## src/rtl/clk_gen_pkg.sv

```systemverilog
`default_nettype none
// +----------------------------------------------------------------------+
// | clk_gen_pkg                                                          |
// | Shared types, defaults and helpers for the clk_div_gen divider tree. |
// | Rev 1.0                                                              |
// +----------------------------------------------------------------------+
package clk_gen_pkg;

  typedef enum logic [0:0] {
    S_ACQ    = 1'b0,
    S_LOCKED = 1'b1
  } lock_state_t;

  localparam int c_def_n_out      = 3;
  localparam int c_def_base_log2  = 3;
  localparam int c_def_lock_wraps = 1;

  // Ceiling log2; returns 0 for values <= 1.
  function automatic int clog2(input int value);
    int r;
    r = 0;
    while ((1 << r) < value) begin
      r = r + 1;
    end
    return r;
  endfunction

endpackage
`default_nettype wire

```

## src/rtl/clk_div_edge.sv

```systemverilog
`default_nettype none
// +----------------------------------------------------------------------+
// | clk_div_edge                                                         |
// | Registered rise/fall strobe for one divided-clock bit.               |
// | Rev 1.0                                                              |
// +----------------------------------------------------------------------+
module clk_div_edge (
  input  logic clk_32f,
  input  logic reset,
  input  logic sync,
  input  logic en,
  input  logic cur_bit,
  input  logic nxt_bit,
  output logic rise_stb,
  output logic fall_stb
);

  // Resync forces the bit to 0, so only a falling edge can be produced.
  always_ff @(posedge clk_32f) begin
    if (!reset) begin
      rise_stb <= 1'b0;
      fall_stb <= 1'b0;
    end else if (sync) begin
      rise_stb <= 1'b0;
      fall_stb <= cur_bit;
    end else if (en) begin
      rise_stb <= ~cur_bit & nxt_bit;
      fall_stb <= cur_bit & ~nxt_bit;
    end else begin
      rise_stb <= 1'b0;
      fall_stb <= 1'b0;
    end
  end

endmodule
`default_nettype wire

```

## src/rtl/clk_div_gen.sv

```systemverilog
`default_nettype none
// +----------------------------------------------------------------------+
// | clk_div_gen                                                          |
// | Power-of-two clock divider with edge strobes, resync and lock flag.  |
// | Rev 1.0                                                              |
// +----------------------------------------------------------------------+
module clk_div_gen
  import clk_gen_pkg::*;
#(
  parameter int N_OUT      = c_def_n_out,
  parameter int BASE_LOG2  = c_def_base_log2,
  parameter int LOCK_WRAPS = c_def_lock_wraps
) (
  input  logic                       clk_32f,
  input  logic                       reset,
  input  logic                       en,
  input  logic                       sync,
  output logic [N_OUT-1:0]           clk_out,
  output logic [N_OUT-1:0]           rise_stb,
  output logic [N_OUT-1:0]           fall_stb,
  output logic                       wrap_stb,
  output logic [BASE_LOG2+N_OUT-2:0] phase,
  output logic                       locked
);

  localparam int c_cw  = BASE_LOG2 + N_OUT - 1;
  localparam int c_lcw = clog2(LOCK_WRAPS + 1);
  localparam logic [c_lcw-1:0] c_lock_target = c_lcw'(LOCK_WRAPS);

  generate
    if (N_OUT < 1 || BASE_LOG2 < 1 || LOCK_WRAPS < 1) begin : g_bad_params
      $error("clk_div_gen: N_OUT, BASE_LOG2 and LOCK_WRAPS must all be >= 1");
    end
  endgenerate

  logic [c_cw-1:0]  r_cnt;
  logic [c_cw-1:0]  w_cnt_n;
  logic             w_at_top;
  lock_state_t      r_state;
  logic [c_lcw-1:0] r_lock_cnt;
  logic [c_lcw-1:0] w_lock_inc;

  assign w_cnt_n    = r_cnt + 1'b1;
  assign w_at_top   = &r_cnt;
  assign w_lock_inc = (r_lock_cnt == c_lock_target) ? r_lock_cnt : r_lock_cnt + 1'b1;

  always_ff @(posedge clk_32f) begin
    if (!reset || sync) begin
      r_cnt    <= '0;
      wrap_stb <= 1'b0;
    end else if (en) begin
      r_cnt    <= w_cnt_n;
      wrap_stb <= w_at_top;
    end else begin
      wrap_stb <= 1'b0;
    end
  end

  // Only wraps taken while advancing count toward lock; a resync discards them.
  always_ff @(posedge clk_32f) begin
    if (!reset || sync) begin
      r_state    <= S_ACQ;
      r_lock_cnt <= '0;
      locked     <= 1'b0;
    end else begin
      case (r_state)
        S_ACQ: begin
          if (en && w_at_top) begin
            r_lock_cnt <= w_lock_inc;
            if (w_lock_inc == c_lock_target) begin
              r_state <= S_LOCKED;
              locked  <= 1'b1;
            end
          end
        end
        S_LOCKED: begin
          locked <= 1'b1;
        end
        default: begin
          r_state <= S_ACQ;
          locked  <= 1'b0;
        end
      endcase
    end
  end

  assign clk_out = r_cnt[c_cw-1:BASE_LOG2-1];
  assign phase   = r_cnt;

  generate
    for (genvar i = 0; i < N_OUT; i++) begin : g_edge
      clk_div_edge u_edge (
        .clk_32f  (clk_32f),
        .reset    (reset),
        .sync     (sync),
        .en       (en),
        .cur_bit  (r_cnt[BASE_LOG2-1+i]),
        .nxt_bit  (w_cnt_n[BASE_LOG2-1+i]),
        .rise_stb (rise_stb[i]),
        .fall_stb (fall_stb[i])
      );
    end
  endgenerate

endmodule
`default_nettype wire

```

## config.mk

```make
export PLATFORM = ihp-sg13g2
export DESIGN_NAME = clk_div_gen
export DESIGN_NICKNAME = d
export VERILOG_FILES = /design/src/rtl/clk_gen_pkg.sv /design/src/rtl/clk_div_edge.sv /design/src/rtl/clk_div_gen.sv
export SDC_FILE = /design/constraint.sdc
export NUM_CORES = 1
export LEC_CHECK = 0
export BUFFER_PORTS_ARGS = -buffer_cell sg13g2_buf_2
export CORE_AREA = 20 20 83 86
export DETAILED_ROUTE_END_ITERATION = 7
export DIE_AREA = 0 0 103 106
export GPL_TIMING_DRIVEN = 1
export HOLD_SLACK_MARGIN = 0.02
export PLACE_DENSITY = 0.5
export SYNTH_ARGS = -nofsm -noshare
export SYNTH_HDL_FRONTEND = slang
export SYNTH_SLANG_ARGS = --single-unit
```

## constraint.sdc

```tcl
create_clock -name clk_32f -period 1 [get_ports clk_32f]
set_input_delay 0.05 -clock clk_32f [delete_from_list [all_inputs] [get_ports clk_32f]]
set_output_delay 0.05 -clock clk_32f [all_outputs]
set_load 0.02 [all_outputs]
```

# After elaboration in Yosys (flattened, before gate mapping)
# Cells that the tools add are included.
[totals]
in_bits = 4
wordCells = 51
register_bits = 15
output_inout_bits = 16
[classes]
muxes = 13
reduce_logical = 8
n_addsub = 2
eq_ne = 2
bitwise_logic = 15
[ops]
columns = ["op", "n"]
rows = [
  ["two-way mux 1 bit", 12],
  ["NOT 1 bit", 9],
  ["AND 1 bit", 6],
  ["adder 5 x 1 -> 5 bit, second input constant", 1],
  ["AND reduction 5 bit", 1],
  ["!= test 2 bit, second input constant", 2],
  ["AND reduction 2 bit", 2],
  ["OR reduction 3 bit", 1],
  ["case mux 1 bit (2 select lines)", 1],
  ["OR reduction 2 bit", 1],
  ["adder 1 bit, second input constant", 1],
  ["logical AND 1 bit", 1],
  ["logical NOT 1 bit", 1],
  ["logical OR 1 bit", 1],
]

# Depth between registers and ports, before layout
# Gate-level depths: netlist of the first run.
[logic_depth]
word_depth = 5
depth_mapped = 4
ltp_nobuf = 3

# Modules after synthesis
# A second synthesis of the first run with hierarchy kept.
[hier_totals]
hier_cells = 68
hier_area_um2 = 1195.7
[modules_own_cells]
columns = ["module", "seq_area_each_um2", "area_per_inst_um2", "cells_per_inst", "instances"]
rows = [
  ["clk_div_gen", 391.9, 711.2, 41, 1],
  ["clk_div_edge", 98.0, 161.5, 9, 3],
]

# Worst setup path after synthesis of the first run
# OpenSTA, ideal clock, no wires.
[synth_timing]
path_type = "register to register"
startpoint = "reg r_cnt[0], in the netlist phase[0]"
endpoint = "reg r_state"
path_stages_with_launch = 4
setup_ns = 0.124
path_slack_ns = 0.196
required_time_ns = 0.876
synth_period_minus_slack_ns = 0.804
n_path_buf = 0
arrival_time_ns = 0.680
path_cell_list = "dfrbpq_1 > and4_2 > nand3_1 > a21oi_1"
[synth_via]
elab_chain_cells = 4
[synth_lines]
columns = ["item", "line_no", "source"]
rows = [
  ["from (decl)", "clk_div_gen.sv:36", "logic [c_cw-1:0] r_cnt;"],
  ["from (signal assigned)", "clk_div_gen.sv:52", "r_cnt <= w_cnt_n;"],
  ["AND reduction 5 bit", "clk_div_gen.sv:44", "assign w_at_top = &r_cnt;"],
  ["logical AND 1 bit", "clk_div_gen.sv:68", "if (en && w_at_top) begin"],
  ["two-way mux 1 bit", "clk_div_gen.sv:68", ""],
  ["two-way mux 1 bit", "clk_div_gen.sv:66", "case (r_state)"],
  ["to (signal assigned)", "clk_div_gen.sv:62", "r_state <= S_ACQ;"],
  ["to (signal assigned)", "clk_div_gen.sv:71", "r_state <= S_LOCKED;"],
  ["to (signal assigned)", "clk_div_gen.sv:80", "r_state <= S_ACQ;"],
  ["to (decl)", "clk_div_gen.sv:39", "lock_state_t r_state;"],
]
# Every way passes these cells.
# A chain may end at the register's enable or synchronous reset.

# Worst setup path in the final report of the first run
[layout_timing]
startpoint = "reg r_cnt[2], in the netlist phase[2]"
endpoint = "reg r_state"
# Same word-level chain as after synthesis.

==> results.txt, run 1 <==
----------------------------------------------------
[STA]
  Count of pins over their slew limit ... 0
  Count of final hold-check violations ... 0
  Unrepaired setup endpoints after global routing ... false
  Final period demand of the worst path ... 0.8704 ns
  Summed negative setup slack over all endpoints ... 0 ns
  Pins over their fanout limit ... 0
  Clock Skews ... 0.009992 ns
  Worst path setup slack after routing ... 0.1296 ns
  Final clock period utilization by the worst path ... 87.04%
  Worst hold slack across all endpoints ... 0.07551 ns
  Upper clock frequency limit ... 1149 MHz
  Setup violations, final ... 0
  Tightest Pin Transition ... 0.1376 ns
  Relative slew slack ... 94.51%

[Floorplanning]
  Initial core utilization ... 29.18%
  DIE AREA ... 0.01092 mm²
  Die Width ... 103 µm
  Area of the core region ... 0.003774 mm²
  Tap cell count ... 0
  DIE HEIGHT ... 106 µm
  Row count ... 16
  Count of pins on the block boundary ... 20

[Flow run]
  Max Cap Viol ... 0

[Power]
  Final Total Pwr ... 946.0 µW
  Peak ir drop on the vdd network ... 2196 µV
  Leak pwr ... 0.1552 µW
  Internal power contribution ... 822.5 µW
  Net switching power ... 123.3 µW
  Fraction of power spent switching nets ... 13.04%
  Clock Power Share ... 17.3%
  Fraction of power consumed by sequential logic ... 79.7%
  Comb pwr share ... 3.0%
  Power per Cell Area ... 707.4 mW/mm²

[Synthesis]
  #FFs+latches synth ... 14
  Largest cells by area after synthesis ... sg13g2_dfrbpq_1, sg13g2_buf_1, sg13g2_a21oi_1
  Most numerous cell types in the synthesized netlist ... sg13g2_dfrbpq_1, sg13g2_buf_1, sg13g2_a21oi_1, sg13g2_nand2_1, sg13g2_nor2_1
  Post-synthesis cell count ... 62
  Mean cell area of the mapped netlist ... 17.76 µm²
  Sequential cell area fraction in the yosys report ... 62.27%
  Post-synthesis cell area ... 0.001101 mm²
  Yosys top cell area share ... 62.27%
  Netlist cell types ... 15
  Yosys synthesis warning count ... 1
  Synth area leader ... sg13g2_dfrbpq_1
  Most used flip-flop cell after synthesis ... sg13g2_dfrbpq_1
  Most common cell in the synthesized netlist ... sg13g2_dfrbpq_1

[Layout]
  Filler Cells Inserted ... 254
  Fraction of final layout cells with drive strength greater than 1 ... 26.14%
  Number of diodes added for antenna fixing ... 0
  Area added between synthesis and finish ... 21.42%
  Final core utilization ... 35.43%
  Area of the multi-input gates ... 295.7 µm²
  Flip-flop and latch area ... 685.8 µm²
  Net count reported at finish ... 94

[Global routing]
  Grt total ovfl ... 0
  Aggregate global-route resource usage ... 2.293%
  Antenna violations before repair ... 0
  Number of global-route vias before repair ... 424
  Maximum number of pins on one net before global-route repair ... 8
  Global-route wire length before repair ... 2548 µm

[CTS]
  Clock transition at the registers of the reported paths ... 0.08 ns
  Clock sink count ... 14
  Total number of H-tree levels ... 1
  Later-pin clock latency in the skew report ... 0.17 ns
  CTS tree ... done
  Post_cts resized ... 0
  Root Driver ... sg13g2_buf_2
  Number of hold buffers added after CTS ... 0
  Total CTS buffers ... 3
  Buffer depth of the longest clock path ... 2
  Number of buffers added for setup after CTS ... 0

[Worst setup path]
  Kind of cell with the highest combined delay on the critical path ... simple AND/OR/NAND/NOR gates
  Worst Setup Path Type ... reg -> reg
  Cells traversed along the worst timing path ... and4_2, nand3_1, a21oi_1
  Maximum fanout along the worst path ... 7
  Critical Path AT ... 0.91 ns
  Worst path bufs/invs ... 0
  Stage delay of the slowest cell on the critical path ... 0.26 ns
  Slowest cell on crit path ... sg13g2_dfrbpq_1
  Critical Path End Type ... register
  Launching element type of the critical path ... register
  Data required time at the worst endpoint ... 1.04 ns
  Register-to-register path setup slack ... 0.13 ns

[Placed design]
  Setup WS pre-CTS ... 0.1584 ns
  RD Place Congestion ... 0.4922
  Placed wire-length estimate after detailed placement ... 1332 µm
  Total of buffers placed on input and output ports ... 19

[Outcome]
  Status ... finished clean

[Routing]
  DRC viols ... 0
  Vias post-DR ... 418
  Iter 0 DRT Violations ... 33
  Drt pass-1 iters ... 2
  Total routed wirelength ... 1656 µm
  Via count normalized by instance count ... 4.750
  Antenna-violating nets left ... 0
  Average detailed-routed wire length per instance ... 18.82 µm

[Hold path]
  Type of the tightest min-delay check ... in -> reg

----------------------------------------------------
## layout by cell type, fill, tap and decap left out
| cell type | instances |
|---|---|
| sg13g2_and4_2 | 1 |
| sg13g2_a21o_1 | 1 |
| sg13g2_tiehi | 14 |
| sg13g2_nand3_1 | 3 |
| sg13g2_nor3_1 | 4 |
| sg13g2_a21oi_1 | 6 |
| sg13g2_xnor2_1 | 2 |
| sg13g2_inv_1 | 3 |
| sg13g2_dfrbpq_1 | 14 |
| sg13g2_buf_2 | 22 |
| sg13g2_nand2_1 | 6 |
| sg13g2_dlygate4sd3_1 | 1 |
| sg13g2_nor2_1 | 5 |
| sg13g2_xor2_1 | 2 |
| sg13g2_nand4_1 | 1 |
| sg13g2_buf_1 | 3 |
## registers in the layout, summed over array words and instances, names as in the netlist
| signal | cells |
|---|---|
| g_edge.u_edge.fall_stb | 3 |
| wrap_stb | 1 |
| r_state | 1 |
| locked | 1 |
| phase | 5 |
| g_edge.u_edge.rise_stb | 3 |
## tightest hold or removal path, cell delays in order
cell,delay (ns)
sg13g2_buf_2,0.08
sg13g2_nand4_1,0.06
sg13g2_nor3_1,0.04
## layout make-up
cell class                      instances  area share, %
Clock buffer                            3          2.035
Inverter                                3          1.221
Sequential cell                        14          51.29
Multi-Input combinational cell         31          22.12
Timing Repair Buffer                   23          15.74
Tie cell                               14          7.598
## through the flow
step	cells	area, µm²
finish	88	1337
global route	88	1337
CTS	87	1321
detailed placement	84	1294
global placement	84	1294
floorplan	75	1196
## power by group through the flow
stage                     clock (µW)  sequential, µW  combinational [µW]
after floorplan                    0             772                13.5
after global placement             0             770                25.9
after detailed placement           0             770                25.3
after CTS                        173             753                25.5
after global routing             198             750                32.5
final                            164             754                28.3
## routing by layer
| metal | share of wire [%] | global-route usage, % | vias to the layer above | routed length, µm |
|---|---|---|---|---|
| Metal5 | 0 | 0 | - | 0 |
| Metal2 | 54 | 6.207 | 168 | 890 |
| Metal4 | 2.4 | 0 | 0 | 39 |
| Metal3 | 44 | 3.390 | 9 | 726 |
| Metal1 | - | - | 241 | - |
## cell families (layout without fill, tap and decap cells)
group / Yosys count / count (layout) / synth area share [%]
xor gates and xnor gates: 4 / 4 / 5.272
other: 1 / 14 / 0.6590
and+or+nand+nor: 20 / 20 / 15.49
DFF: 14 / 14 / 62.27
AOI/OAI and AO/OA: 7 / 7 / 6.096
buffers and inverters: 16 / 29 / 10.21
## final timing paths
check                                                       endpoint                  start  cells after the start
worst max-delay path                              r_state$_SDFF_PP0_  phase[2]$_SDFFE_PP0P_                      3
worst min-delay path            g_edge[1].u_edge.rise_stb$_SDFF_PP0_                     en                      3
worst max register to register                    r_state$_SDFF_PP0_  phase[2]$_SDFFE_PP0P_                      3
worst min register to register                    r_state$_SDFF_PP0_     r_state$_SDFF_PP0_                      2
Power figures use the tool's default switching activity.
==> run 2, diff against run 1 <==
--- a/config.mk
+++ b/config.mk
@@ -10,8 +10,8 @@
 export DETAILED_ROUTE_END_ITERATION = 7
 export DIE_AREA = 0 0 103 106
 export GPL_TIMING_DRIVEN = 1
-export HOLD_SLACK_MARGIN = 0.02
 export PLACE_DENSITY = 0.5
+export SETUP_SLACK_MARGIN = 0.3
 export SYNTH_ARGS = -nofsm -noshare
 export SYNTH_HDL_FRONTEND = slang
 export SYNTH_SLANG_ARGS = --single-unit
==> results.txt, run 2 (synthesis gave the netlist of run 1 again) <==
----------------------------------------------------
[Outcome]
  Status ... finished clean

[Hold path]
  Type of the tightest min-delay check ... in -> reg
  Hold path depth ... 3

[Layout]
  Flip-flop count of the largest register after layout ... 5
  Area added between synthesis and finish ... 27.84%
  Most common library cell in the layout ignoring fill and taps ... sg13g2_buf_2
  Number of diodes added for antenna fixing ... 0
  Most frequent cells in the layout ... sg13g2_buf_2, sg13g2_tiehi, sg13g2_dfrbpq_1, sg13g2_a21oi_1
  Filler Cells Inserted ... 252
  Fraction of final layout cells with drive strength greater than 1 ... 36.56%
  Net count reported at finish ... 98
  Design Area, Final ... 0.001408 mm²

[Worst setup path]
  Critical Path AT ... 0.81 ns
  Stage delay of the slowest cell on the critical path ... 0.21 ns
  Slowest cell on crit path ... sg13g2_dfrbpq_2
  Data required time at the worst endpoint ... 1.05 ns
  Launching element type of the critical path ... register
  R2r worst-path depth ... 4
  Maximum fanout along the worst path ... 4
  Worst Setup Path Type ... reg -> reg
  Worst path bufs/invs ... 1
  Critical Path End Type ... register
  Cells traversed along the worst timing path ... buf_2, nand3_1, xor2_1, nor2_1
  Total number of cells along the worst setup path ... 4
  Kind of cell with the highest combined delay on the critical path ... simple AND/OR/NAND/NOR gates

[CTS]
  Number of hold buffers added after CTS ... 0
  Clock transition at the registers of the reported paths ... 0.08 ns
  Later-pin clock latency in the skew report ... 0.17 ns
  Root Driver ... sg13g2_buf_2
  Total number of H-tree levels ... 1
  Buffer depth of the longest clock path ... 2
  CTS tree ... done
  Clock sink count ... 14
  Total CTS buffers ... 3

[Placed design]
  Placed wire-length estimate after detailed placement ... 1425 µm
  Total of buffers placed on input and output ports ... 19
  Instance area after placement ... 0.001292 mm²
  RD Place Congestion ... 0.4631

[Flow run]
  Max Cap Viol ... 0

[Global routing]
  Aggregate global-route resource usage ... 2.688%
  Global-route wire length before repair ... 3124 µm
  Maximum number of pins on one net before global-route repair ... 9
  Antenna violations before repair ... 0
  Grt total ovfl ... 0
  Number of global-route vias before repair ... 479

[STA]
  Count of pins over their slew limit ... 0
  Clock Skews ... 0.0006745 ns
  Unrepaired setup endpoints after global routing ... true
  Pins over their fanout limit ... 0
  Upper clock frequency limit ... 1321 MHz
  Summed negative setup slack over all endpoints ... 0 ns
  Final clock period utilization by the worst path ... 75.72%
  Tightest Pin Transition ... 0.1595 ns
  Final period demand of the worst path ... 0.7572 ns
  Relative slew slack ... 93.64%
  Count of final hold-check violations ... 0
  Setup violations, final ... 0

[Routing]
  Iter 0 DRT Violations ... 4
  Antenna-violating nets left ... 0
  Via count normalized by instance count ... 4.860
  Vias post-DR ... 452
  Wire length the detailed router placed on Metal2 ... 1086 µm
  Metal3 Wirelength ... 686 µm
  DRC viols ... 0
  Routed Metal4 length ... 55 µm
  Total routed wirelength ... 1828 µm
  Average detailed-routed wire length per instance ... 19.66 µm
  Drt pass-1 iters ... 4

[Floorplanning]
  Count of pins on the block boundary ... 20
  DIE AREA ... 0.01092 mm²
  Tap cell count ... 0
  Initial core utilization ... 29.18%
  Die Width ... 103 µm
  Row count ... 16
  DIE HEIGHT ... 106 µm
  Area of the core region ... 0.003774 mm²

[Power]
  Peak ir drop on the vdd network ... 2044 µV
  Leak pwr ... 0.1506 µW
  Power per Cell Area ... 686.0 mW/mm²

----------------------------------------------------
-- run 2: changes by cell type in the layout (fill, tap and decap cells not counted), sizes merged --
cell         before  now
buf              25   31
dlygate4sd3       1    0
-- run 2: worst paths after layout --
path / slack, ns / to / start
worst max-delay path: 0.24 / phase[2]$_SDFFE_PP0P_ / phase[0]$_SDFFE_PP0P_
worst min-delay path: 0.05 / g_edge[1].u_edge.fall_stb$_SDFF_PN0_ / reset
worst max register to register: 0.24 / phase[2]$_SDFFE_PP0P_ / phase[0]$_SDFFE_PP0P_
worst min register to register: 0.32 / r_state$_SDFF_PP0_ / r_state$_SDFF_PP0_
-- run 2: per-layer routing --
| metal | vias up | part of all wire, % | track usage, % |
|---|---|---|---|
| Metal5 | - | 0 | 0 |
| Metal4 | 0 | 3.0 | 0 |
| Metal3 | 7 | 38 | 3.292 |
| Metal2 | 196 | 59 | 8.230 |
| Metal1 | 249 | - | - |
-- run 2: layout make-up --
| type | instances | area, µm² | share of cell area [%] |
|---|---|---|---|
| Sequential cell | 14 | 691.3 | 49.10 |
| Multi-Input combinational cell | 31 | 321.1 | 22.81 |
| Timing Repair Buffer | 27 | 243.1 | 17.27 |
| Tie cell | 14 | 101.6 | 7.217 |
| Clock buffer | 4 | 34.47 | 2.448 |
| Inverter | 3 | 16.33 | 1.160 |
-- run 2: power by group --
group	switching [µW]	total, µW	internal [µW]
logic	20.7	30.9	10.3
registers	1.11	753	752
clock network	110	182	71.6
total	132	966	834
-- run 2: through the flow --
stage                     setup WS (ns)  hold WS [ns]  util [%]  std cells  power (µW)
after global placement           0.2128        0.2361     34.23         83       797.6
after CTS                        0.2549       0.04132     36.30         92       971.9
final                            0.2428       0.04558     37.31         93       965.9
after floorplan                  0.2727        0.1356         -         75       786.3
after global routing             0.1955       0.03928     37.31         93       999.5
after detailed placement         0.2003        0.2375     34.23         83       797.5
-- run 2: worst register-to-register path: stages, from the launching register on --
cell and delay [ns]:
sg13g2_dfrbpq_2 0.21, sg13g2_buf_2 0.09, sg13g2_nand3_1 0.14, sg13g2_xor2_1 0.13, sg13g2_nor2_1 0.07
-- run 2: what timing repair did --
item / 4_1_cts / 5_1_grt
setup buffers: 5 / 1
setup endpoints to repair: 7 / 14
pin swaps: 3 / 5
gates resized for setup: 2 / 6
==> run 3, diff against run 2 <==
==> constraint.sdc (replaced) <==
create_clock -name clk_32f -period 0.8 [get_ports clk_32f]
set_input_delay 0.04 -clock clk_32f [delete_from_list [all_inputs] [get_ports clk_32f]]
set_output_delay 0.04 -clock clk_32f [all_outputs]
set_load 0.02 [all_outputs]
==> results.txt, run 3 (synthesis gave the netlist of run 1 again) <==
----------------------------------------------------
[Outcome]
  Status ... finished clean

[CTS]
  Total number of H-tree levels ... 1
  Later-pin clock latency in the skew report ... 0.17 ns
  Clock transition at the registers of the reported paths ... 0.08 ns
  Root Driver ... sg13g2_buf_2
  Clock sink count ... 14
  Total CTS buffers ... 3
  Number of hold buffers added after CTS ... 0
  CTS tree ... done
  Buffer depth of the longest clock path ... 2

[Global routing]
  Aggregate global-route resource usage ... 2.736%
  Global-route wire length before repair ... 3081 µm
  Grt total ovfl ... 0
  GRT Metal2 Usage ... 8.598%
  Layer carrying the most global-route usage ... Metal2
  Maximum number of pins on one net before global-route repair ... 9
  Number of global-route vias before repair ... 475
  Metal3 capacity usage during global routing ... 3.193%
  Antenna violations before repair ... 0
  Grt Metal4 use ... 0%

[Hold path]
  Hold path depth ... 3
  Startpoint of the most critical hold path ... reset
  Type of the tightest min-delay check ... in -> reg
  Hold Path Sink ... g_edge[1].u_edge.fall_stb$_SDFF_PN0_

[Worst setup path]
  Launching point of the worst reg2reg path ... phase[1]$_SDFFE_PP0P_
  Register-to-register path setup slack ... 0.07 ns
  Critical Path AT ... 0.79 ns
  Maximum fanout along the worst path ... 5
  R2r worst-path depth ... 3
  Capture instance of the worst register-to-register path ... locked$_SDFFE_PP0P_
  Launching element type of the critical path ... register
  Data required time at the worst endpoint ... 0.86 ns
  Critical Path End Type ... register
  Worst Setup Path Type ... reg -> reg

[Floorplanning]
  Initial core utilization ... 29.18%
  DIE AREA ... 0.01092 mm²
  Row count ... 16
  Die Width ... 103 µm
  DIE HEIGHT ... 106 µm
  Count of pins on the block boundary ... 20
  Tap cell count ... 0
  Area of the core region ... 0.003774 mm²

[STA]
  Final clock period utilization by the worst path ... 91.15%
  Setup violations, final ... 0
  Pins over their fanout limit ... 0
  Upper clock frequency limit ... 1371 MHz
  Count of final hold-check violations ... 0
  Tightest Pin Transition ... 0.1324 ns
  Summed negative setup slack over all endpoints ... 0 ns
  Final period demand of the worst path ... 0.7292 ns
  Count of pins over their slew limit ... 0
  Clock Skews ... 0.003832 ns
  Unrepaired setup endpoints after global routing ... true
  Relative slew slack ... 94.72%

[Layout]
  Most common library cell in the layout ignoring fill and taps ... sg13g2_buf_2
  Filler Cells Inserted ... 224
  Fraction of final layout cells with drive strength greater than 1 ... 36.79%
  Area added between synthesis and finish ... 57.33%
  Cell Count, Final, Fillers Out ... 106
  Most frequent cells in the layout ... sg13g2_buf_2, sg13g2_buf_1, sg13g2_tiehi, sg13g2_buf_8, sg13g2_dfrbpq_1
  Number of diodes added for antenna fixing ... 0
  Net count reported at finish ... 111
  Flip-flop count of the largest register after layout ... 5

[Routing]
  Total routed wirelength ... 1992 µm
  Via count normalized by instance count ... 4.491
  Average detailed-routed wire length per instance ... 18.79 µm
  Drt pass-1 iters ... 2
  Antenna-violating nets left ... 0
  Iter 0 DRT Violations ... 33
  DRC viols ... 0
  Vias post-DR ... 476

[Placed design]
  Number of placed instances, taps included ... 85
  Total of buffers placed on input and output ports ... 19
  Placed wire-length estimate after detailed placement ... 1448 µm
  RD Place Congestion ... 0.4706

[Power]
  Comb pwr share ... 4.9%
  Net switching power ... 167.7 µW
  Internal power contribution ... 1059 µW
  Power per Cell Area ... 708.0 mW/mm²
  Clock Power Share ... 18.4%
  Peak ir drop on the vdd network ... 5052 µV
  Fraction of power consumed by sequential logic ... 76.8%
  Fraction of power spent switching nets ... 13.67%
  Leak pwr ... 0.1432 µW

[Flow run]
  Max Cap Viol ... 0

----------------------------------------------------
==> run 3: worst max-delay path, stage by stage (launching register included) <==
cell and delay, ns:
sg13g2_dfrbpq_2 0.21, sg13g2_and4_2 0.22, sg13g2_nand3_1 0.11, sg13g2_a21oi_1 0.08
==> run 3: stage by stage <==
stage	worst slack [ns]	hold WS, ns	util, %	power [µW]	instance area, µm²
4_1_cts	0.06167	0.01934	42.55	1222	1606
3_5_place_dp	0.04990	0.2159	34.57	996.8	1305
5_1_grt	0.01710	0.02224	45.91	1262	1733
3_3_place_gp	0.04783	0.2216	34.57	996.1	1305
6_report	0.07083	0.03441	45.91	1227	1733
2_1_floorplan	0.07268	0.1256	-	982.8	1199
==> run 3: how the worst max path moves through the flow <==
| stage | slack, ns | from | end |
|---|---|---|---|
| 3_5_place_dp | 0.05 | phase[0]$_SDFFE_PP0P_ | g_edge[2].u_edge.rise_stb$_SDFF_PP0_ |
| 4_1_cts | 0.06 | phase[2]$_SDFFE_PP0P_ | r_state$_SDFF_PP0_ |
| 2_1_floorplan | 0.07 | phase[1]$_SDFFE_PP0P_ | g_edge[2].u_edge.rise_stb$_SDFF_PP0_ |
| 5_1_grt | 0.02 | phase[1]$_SDFFE_PP0P_ | locked$_SDFFE_PP0P_ |
| 6_report | 0.07 | phase[1]$_SDFFE_PP0P_ | locked$_SDFFE_PP0P_ |
| 3_3_place_gp | 0.05 | phase[1]$_SDFFE_PP0P_ | g_edge[2].u_edge.rise_stb$_SDFF_PP0_ |
==> run 3: what timing repair did <==
action / 4_1_cts / 5_1_grt
resized for setup: 19 / 10
pin swaps: 4 / 5
setup buffers: 14 / 3
setup endpoints to repair: 30 / 30
==> run 3: per-layer routing <==
metal,share of wire [%],wire [µm]
Metal4,1.3,25
Metal2,63,1259
Metal5,0,0
Metal3,36,708
==> run 3: power groups by stage <==
stage          Sequential (µW)  Clock (µW)  Combinational [µW]
2_1_floorplan              966           0                16.9
3_3_place_gp               964           0                32.1
3_5_place_dp               964           0                32.5
4_1_cts                    941         237                44.3
5_1_grt                    938         258                65.7
6_report                   942         225                59.6
==> run 3: cell type report <==
class                      count  area, µm²  area share, %
multi-input combinational     31      306.6          17.70
sequential                    14      694.9          40.10
timing repair buffer          40      578.8          33.40
clock buffer                   4      34.47          1.990
tie                           14      101.6          5.864
inverter                       3      16.33         0.9424
